**src/rtl/sa_result_collector.sv**
```systemverilog
// sa_result_collector: collects result rows shifted out of a 4-lane
// systolic array, saturates each lane to OUT_W bits, tags the row with
// its index inside the frame and queues it in a small FIFO for a
// valid/ready consumer. Sticky flags report clamping and dropped rows.
module sa_result_collector #(
  parameter int ACC_W = 20,
  parameter int OUT_W = 16,
  parameter int DEPTH = 4
) (
  input  logic                    clk,
  input  logic                    rstn,
  input  logic                    out_sign,
  input  logic signed [ACC_W-1:0] pe_out_0,
  input  logic signed [ACC_W-1:0] pe_out_1,
  input  logic signed [ACC_W-1:0] pe_out_2,
  input  logic signed [ACC_W-1:0] pe_out_3,
  input  logic                    clear,
  output logic                    res_valid,
  input  logic                    res_ready,
  output logic [4*OUT_W-1:0]      res_data,
  output logic [1:0]              res_row,
  output logic                    res_last,
  output logic                    frame_done,
  output logic                    sat_seen,
  output logic                    err_overflow
);

  localparam int PTR_W = $clog2(DEPTH);
  localparam int CNT_W = $clog2(DEPTH + 1);
  localparam int ENT_W = 4 * OUT_W + 2;

  localparam logic signed [ACC_W-1:0] SAT_MAX = {{(ACC_W-OUT_W+1){1'b0}}, {(OUT_W-1){1'b1}}};
  localparam logic signed [ACC_W-1:0] SAT_MIN = {{(ACC_W-OUT_W+1){1'b1}}, {(OUT_W-1){1'b0}}};

  function automatic logic signed [OUT_W-1:0] sat_lane(input logic signed [ACC_W-1:0] v);
    if (v > SAT_MAX)      return SAT_MAX[OUT_W-1:0];
    else if (v < SAT_MIN) return SAT_MIN[OUT_W-1:0];
    else                  return v[OUT_W-1:0];
  endfunction

  function automatic logic is_clamped(input logic signed [ACC_W-1:0] v);
    return (v > SAT_MAX) || (v < SAT_MIN);
  endfunction

  typedef enum logic [1:0] {
    IDLE    = 2'd0,
    COLLECT = 2'd1,
    DRAIN   = 2'd2
  } state_t;

  state_t                    state, state_nxt;
  logic [1:0]                row_cnt, row_cnt_nxt, row_tag;

  logic signed [ACC_W-1:0]   lane_in [4];
  logic signed [OUT_W-1:0]   lane_p0 [4];
  logic [3:0]                clamp_p0;
  logic                      vld_p0;
  logic [ENT_W-1:0]          entry_p0;

  logic [ENT_W-1:0]          mem_p1 [DEPTH];
  logic [ENT_W-1:0]          head_p1;
  logic [PTR_W-1:0]          wr_ptr, rd_ptr;
  logic [CNT_W-1:0]          occupancy;
  logic                      full, push, pop, drop;

  // ---- stage p0: combinational saturation and row tagging ----
  assign lane_in[0] = pe_out_0;
  assign lane_in[1] = pe_out_1;
  assign lane_in[2] = pe_out_2;
  assign lane_in[3] = pe_out_3;
  assign vld_p0     = out_sign;

  // Clamp every lane and flag which lanes were clamped.
  always_comb begin
    clamp_p0 = '0;
    for (int i = 0; i < 4; i++) begin
      lane_p0[i]  = sat_lane(lane_in[i]);
      clamp_p0[i] = is_clamped(lane_in[i]);
    end
  end

  assign entry_p0 = {lane_p0[3], lane_p0[2], lane_p0[1], lane_p0[0], row_tag};

  // ---- stage p1: row FIFO ----
  assign res_valid = (occupancy != '0);
  assign full      = (occupancy == CNT_W'(DEPTH));
  assign pop       = res_valid & res_ready;
  assign push      = vld_p0 & (~full | pop);
  assign drop      = vld_p0 & full & ~pop;

  assign head_p1   = mem_p1[rd_ptr];
  // Outputs read zero while empty so reset clears them without resetting storage.
  assign res_data  = res_valid ? head_p1[ENT_W-1:2] : '0;
  assign res_row   = res_valid ? head_p1[1:0] : 2'd0;
  assign res_last  = res_valid & (head_p1[1:0] == 2'd3);

  // Row storage: written on accepted pushes only.
  always_ff @(posedge clk) begin
    if (push) mem_p1[wr_ptr] <= entry_p0;
  end

  // FIFO pointers and occupancy; pointers wrap naturally since DEPTH is a power of two.
  always_ff @(posedge clk or negedge rstn) begin
    if (!rstn) begin
      wr_ptr    <= '0;
      rd_ptr    <= '0;
      occupancy <= '0;
    end else begin
      if (push) wr_ptr <= wr_ptr + 1'b1;
      if (pop)  rd_ptr <= rd_ptr + 1'b1;
      case ({push, pop})
        2'b10:   occupancy <= occupancy + 1'b1;
        2'b01:   occupancy <= occupancy - 1'b1;
        default: occupancy <= occupancy;
      endcase
    end
  end

  // Frame FSM state and row counter register.
  always_ff @(posedge clk or negedge rstn) begin
    if (!rstn) begin
      state   <= IDLE;
      row_cnt <= 2'd0;
    end else begin
      state   <= state_nxt;
      row_cnt <= row_cnt_nxt;
    end
  end

  // Next state, row tag for the incoming row, and row counter update.
  always_comb begin
    state_nxt   = state;
    row_cnt_nxt = row_cnt;
    row_tag     = 2'd0;
    case (state)
      IDLE: begin
        if (out_sign) begin
          row_tag     = 2'd0;
          row_cnt_nxt = 2'd1;
          state_nxt   = COLLECT;
        end
      end
      COLLECT: begin
        if (out_sign) begin
          row_tag     = row_cnt;
          row_cnt_nxt = row_cnt + 2'd1;
          if (row_cnt == 2'd3) state_nxt = DRAIN;
        end
      end
      DRAIN: begin
        if (out_sign) begin
          row_tag     = 2'd0;
          row_cnt_nxt = 2'd1;
          state_nxt   = COLLECT;
        end else if ((occupancy == '0) && !push) begin
          state_nxt   = IDLE;
        end
      end
      default: begin
        state_nxt   = IDLE;
        row_cnt_nxt = 2'd0;
      end
    endcase
  end

  // Frame completion pulse and sticky status; a set on the same edge beats clear.
  always_ff @(posedge clk or negedge rstn) begin
    if (!rstn) begin
      frame_done   <= 1'b0;
      sat_seen     <= 1'b0;
      err_overflow <= 1'b0;
    end else begin
      frame_done <= pop & res_last;
      if (push && (clamp_p0 != 4'd0)) sat_seen <= 1'b1;
      else if (clear)                 sat_seen <= 1'b0;
      if (drop)       err_overflow <= 1'b1;
      else if (clear) err_overflow <= 1'b0;
    end
  end

endmodule

```
**config.mk**
```make
export PLATFORM = ihp-sg13g2
export DESIGN_NAME = sa_result_collector
export DESIGN_NICKNAME = d
export VERILOG_FILES = /design/src/rtl/sa_result_collector.sv
export SDC_FILE = /design/constraint.sdc
export NUM_CORES = 1
export LEC_CHECK = 0
export ABC_AREA = 1
export BUFFER_PORTS_ARGS = -buffer_cell sg13g2_buf_1
export CAP_MARGIN = 0
export CORE_MARGIN = 35
export CORE_UTILIZATION = 42
export CTS_CLUSTER_SIZE = 5
export DETAILED_ROUTE_END_ITERATION = 10
export GPL_TIMING_DRIVEN = 1
export SYNTH_ARGS = -nofsm -noshare
export SYNTH_HDL_FRONTEND = slang
export SYNTH_SLANG_ARGS = --single-unit
export TNS_END_PERCENT = 10
```
**constraint.sdc**
```tcl
create_clock -name clk -period 1.3 [get_ports clk]
set_input_delay 0.195 -clock clk [delete_from_list [all_inputs] [get_ports clk]]
set_output_delay 0.195 -clock clk [all_outputs]
set_load 0.03 [all_outputs]
```
* Word level (Yosys, flattened, before mapping)
Memories as Yosys holds them, arrays and structs flattened.
Cells that the tools add are included.
** Operators by class
- $add $sub $neg :: 5
- Magnitude comparators :: 8
- Equality and inequality tests :: 12
- Multiplexer cells :: 26
- Bitwise logic cells :: 9
- Reductions and logical operators :: 17
** Operators by type and width (number)
- 16-bit two-way mux :: 8
- 20-bit by 16-bit > comparator with 1-bit output, second input constant :: 4
- 20-bit by 16-bit < comparator with 1-bit output, second input constant :: 4
- 64-bit two-way mux :: 1
- 2-bit two-way mux :: 9
- 2-bit == test, second input constant :: 4
- 2-bit by 1-bit adder with 2-bit output, second input constant :: 3
- 1-bit bitwise AND :: 6
- 2-bit inequality test, second input constant :: 3
- 2-bit one-hot mux with 3 select lines :: 1
- 3-bit one-hot mux with 2 select lines :: 1
- 2-bit nonzero test :: 3
- 1-bit two-way mux :: 5
- 2-bit by 1-bit == test with 1-bit output, second input constant :: 2
- 1-bit logical OR :: 4
- 2-bit one-hot mux with 2 select lines :: 1
- 4-bit AND reduction :: 1
- 4-bit nonzero test :: 1
- 3-bit by 1-bit adder with 3-bit output, second input constant :: 1
- 3-bit == test, second input constant :: 1
- 3-bit logical NOT :: 1
- 3-bit inequality test, second input constant :: 1
- 3-bit nonzero test :: 1
- 3-bit by 1-bit subtractor with 3-bit output, second input constant :: 1
- 8 further kinds :: 10
** Word-level totals
- Register bits after elaboration :: 14
- Bits in writable memories :: 264
- Input bits :: 85
- Output and inout port bits :: 71
- Logic and storage cells :: 86
- Memories :: 1
** Memories
- mem_p1 :: words 4, width 66, rd ports 1, clocked after Yosys merged registers in 0, wr ports 1, line 60 : logic [ENT_W-1:0] mem_p1 [DEPTH];

* Longest topological paths before layout
- Depth in word-level cells :: 9
- Gate-level depth with buffers :: 10

* Least setup slack after synthesis
Ideal clock, no wire load.
- Path kind :: reg-to-output
- Start point :: register rd_ptr[1]
- End point :: output res_data[1]
- Arrival :: 924 ps
- Required time :: 1105 ps
- Slack :: 181 ps
- Cell stages (with the launch flop) :: 8
- Cells stage by stage :: dfrbpq_1 -> buf_2 -> inv_1 -> buf_2 -> buf_4 -> buf_2 -> nand3_1 -> a21oi_1
** On the way
- Cells in the longest elaborated chain, start to end :: 2
** RTL lines
- start, declared :: line 62 : logic [PTR_W-1:0] wr_ptr, rd_ptr;
- start signal, assigned :: line 110 : if (pop) rd_ptr <= rd_ptr + 1'b1;
- memory 4 x 66 bit
- 64-bit two-way mux :: line 93 : assign res_data = res_valid ? head_p1[ENT_W-1:2] : '0;
- end, declared :: line 20 : output logic [4*OUT_W-1:0] res_data,
No other way between the ends.

* Final worst setup path
- Start point :: register rd_ptr[0]
- End point :: output res_data[10]
Same word-level chain as after synthesis.

==> results by group <==
Status
  – Outcome: complete, but fails checks
  – Failing checks: setup timing

Yosys
  – Netlist cell types: 27
  – Mapped Cells: roughly 1,600
  – Dominant synthesized flop cell: dfrbpq_1
  – Yosys reg bits: between 200 and 300
  – Sequential area share after synthesis: 0.532
  – Synth warnings: 1
  – Syn avg cell area: roughly 16 um2
  – Mapped Area: between 20,000 and 30,000 um2

Setup path
  – CP peak stage delay: about 200 ps
  – Worst Path Max Fanout: 7
  – Crit-path cells: buf_8 > buf_16 > buf_16 > buf_8 > nand2b_1 > nand3_1 > a21oi_2 > buf_8
  – WP data arrival: 1240 ps
  – Kind of critical path: flop to output port
  – CP Capture Type: output port
  – Critical R2R Launch: occupancy[1]
  – Worst setup path start: rd_ptr[0]
  – Buf/Inv on CP: 5
  – Startpoint types: flop
  – Largest delay share family, worst path: buffers and inverters
  – Critical Path Slowest Stage Cell: dfrbpq_2
  – Worst EP required: between 1000 and 1500 ps
  – CP dominant cell by count: buf_8

Placement
  – Post-DP HPWL: 42,100 um
  – Port Buffer Count: between 150 and 200
  – Post-Place Worst Slack: -71.3 ps
  – GP Congestion: between 0.5 and 0.6

Floorplan
  – Die height: between 300 and 400 um
  – IO Pins: approximately 160
  – Starting Density: 0.429
  – Rows: 64
  – CORE AREA: between 50,000 and 60,000 um2
  – Tap Cells: 0
  – Die width: approximately 320 um
  – Die area: 100,000 um2

Power and ir drop
  – Worst IR Drop VDD: between 30 and 40 mV
  – Leak pwr: 1870 nW
  – Total Power: ~46 mW
  – PwrDens: ~1300 nW/um2

GRT
  – Number of global-route vias before repair: roughly 12,000
  – Largest net degree at the start of global routing: 9
  – Total grt overflow: 0
  – First-pass GRT wire length: about 83,000 um
  – Tot GR Track Use: 0.0685
  – Initial antenna violation count: 0

STA
  – Final hold slack: between 100 and 150 ps
  – RSZ-0062 raised after global routing: yes
  – Slew headroom: 0.839
  – Final Skew: between 8 and 9 ps
  – Min cycle time layout: between 1000 and 1500 ps
  – Actual slew at the worst max-slew pin: 403 ps
  – Max-fanout violation count: 0
  – Slack of the critical path: -134 ps
  – Final setup viols: 67
  – Final worst path period share: 1.10
  – Fmax: 0.697 GHz
  – Fin. Hold Viols: 0
  – Final Max Tran Viols: 0

Detailed routing
  – Initial DRC Count: between 400 and 500
  – Via Count: between 10,000 and 15,000
  – DR WL Metal4: 717 um
  – Routed Antenna Nets: 0
  – Wl on Metal2: around 30,000 um
  – TritonRoute pass-1 iters: 5
  – WL/cell: roughly 25 um
  – Post-route DRC: 0
  – Routed vias/inst: around 5.4
  – Metal3 WL: between 20,000 and 25,000 um
  – DRT Wirelength: 54,800 um

Min path
  – Start point of the worst hold path: pe_out_3[19]
  – Hold Path Class: input pin to flop

Final layout
  – Layout area overhead: 33.1%
  – Share of layout cells above drive strength 1: 0.192
  – Most common cell after layout, fill and taps aside: a21oi_1
  – # diodes: 0
  – Nets@finish: ~2,300
  – Most frequent cells in the layout: a21oi_1, dfrbpq_1, tiehi, nor2_1, buf_1
  – Fill count: 3,228

Clocking
  – Worst-path clk slew: ~20 ps
  – CTS Sinks: around 280
  – CTS root buffer: buf_8
  – CTS tree: done
  – Skew-Pair Late Insertion Delay: 330 ps
  – Max H-tree Level: 3
  – Total CTS buffers: 65
  – CTS Buffer Depth: 3

Job
  – Max_cap viols: 0
## stage by stage
stage,util,cells,area (um2),setup TNS (ps)
after floorplan,-,1839,27500,0
after global placement,0.490,2097,29200,0
after detailed placement,0.490,2098,29200,-184
after CTS,0.552,2168,32900,-9990
after global routing,0.571,2172,34100,-12370
final,0.571,2172,34100,-4480
## power breakdown
part / switching (mW) / internal [mW]
combinational: 9.34 / 8.68
clock: 2.94 / 6.71
sequential: 1.29 / 16.6
## Yosys cell counts (22+ instances only)
cell,n,area share
a21oi_1,425,0.15
a21oi_2,22,0.012
buf_1,32,0.0091
buf_2,31,0.011
buf_8,39,0.036
dfrbpq_1,278,0.53
inv_1,95,0.020
nand2_1,49,0.014
nand2b_1,121,0.043
nand3_1,67,0.024
nor2_1,248,0.070
nor2_2,24,0.010
o21ai_1,93,0.033
## sequential cells by signal, indices dropped and copies added, names as in the netlist
register	flops
rd_ptr	2
state	2
mem_p1	264
sat_seen	1
frame_done	1
row_cnt	2
err_overflow	1
occupancy	3
wr_ptr	2
## area by class of cell
class / instances / area [um2] / area share
inverter: 101 / 590 / 0.0173
timing repair buffer: 392 / 5440 / 0.160
multi-input combinational: 1071 / 9740 / 0.286
tie: 264 / 1920 / 0.0562
sequential: 278 / 13600 / 0.400
clock buffer: 65 / 2750 / 0.0808
clock inverter: 1 / 7.26 / 0.000213
## final timing paths
| check | endpoint | slack, ps | cells after the start |
|---|---|---|---|
| max | res_data[10] | -130 | 8 |
| min | mem_p1[2][65] | 110 | 3 |
| max reg2reg | mem_p1[0][37] | 80 | 10 |
| min reg2reg | err_overflow | 290 | 2 |
| max in group asynchronous | rd_ptr[1] | 860 | 2 |
| min in group asynchronous | frame_done | 220 | 1 |
## timing repair
| item | in CTS | in global routing |
|---|---|---|
| hold endpoints to repair | 0 | 1 |
| setup buffers | 4 | 3 |
| hold buffers | 0 | 1 |
| pin swaps | 38 | 57 |
| cloned | 0 | 0 |
| resized for setup | 197 | 152 |
| endpoints found under the setup margin | 69 | 211 |
## tightest hold or removal path, delay by kind of cell
family / cells / cell delay [ps]
and+or+nand+nor: 1 / 60
AOI/OAI and AO/OA: 1 / 40
buffers and inverters: 1 / 100
## logic make-up (layout without fill, tap and decap cells)
group / count (synthesis) / after routing / synth area share
buffers and inverters: 226 / 559 / 0.101
DFF: 278 / 278 / 0.532
other: 1 / 264 / 0.000283
AOI/OAI and AO/OA: 543 / 543 / 0.197
xor gates and xnor gates: 4 / 4 / 0.00227
and+or+nand+nor: 524 / 524 / 0.167
## per-layer routing
| metal | part of all wire | up-vias | track usage |
|---|---|---|---|
| Metal1 | - | 6397 | - |
| Metal2 | 0.54 | 5292 | 0.164 |
| Metal3 | 0.44 | 117 | 0.114 |
| Metal4 | 0.013 | 0 | 0.000456 |
| Metal5 | 0 | - | 0 |
No activity file was read; power rests on OpenSTA's default activity.
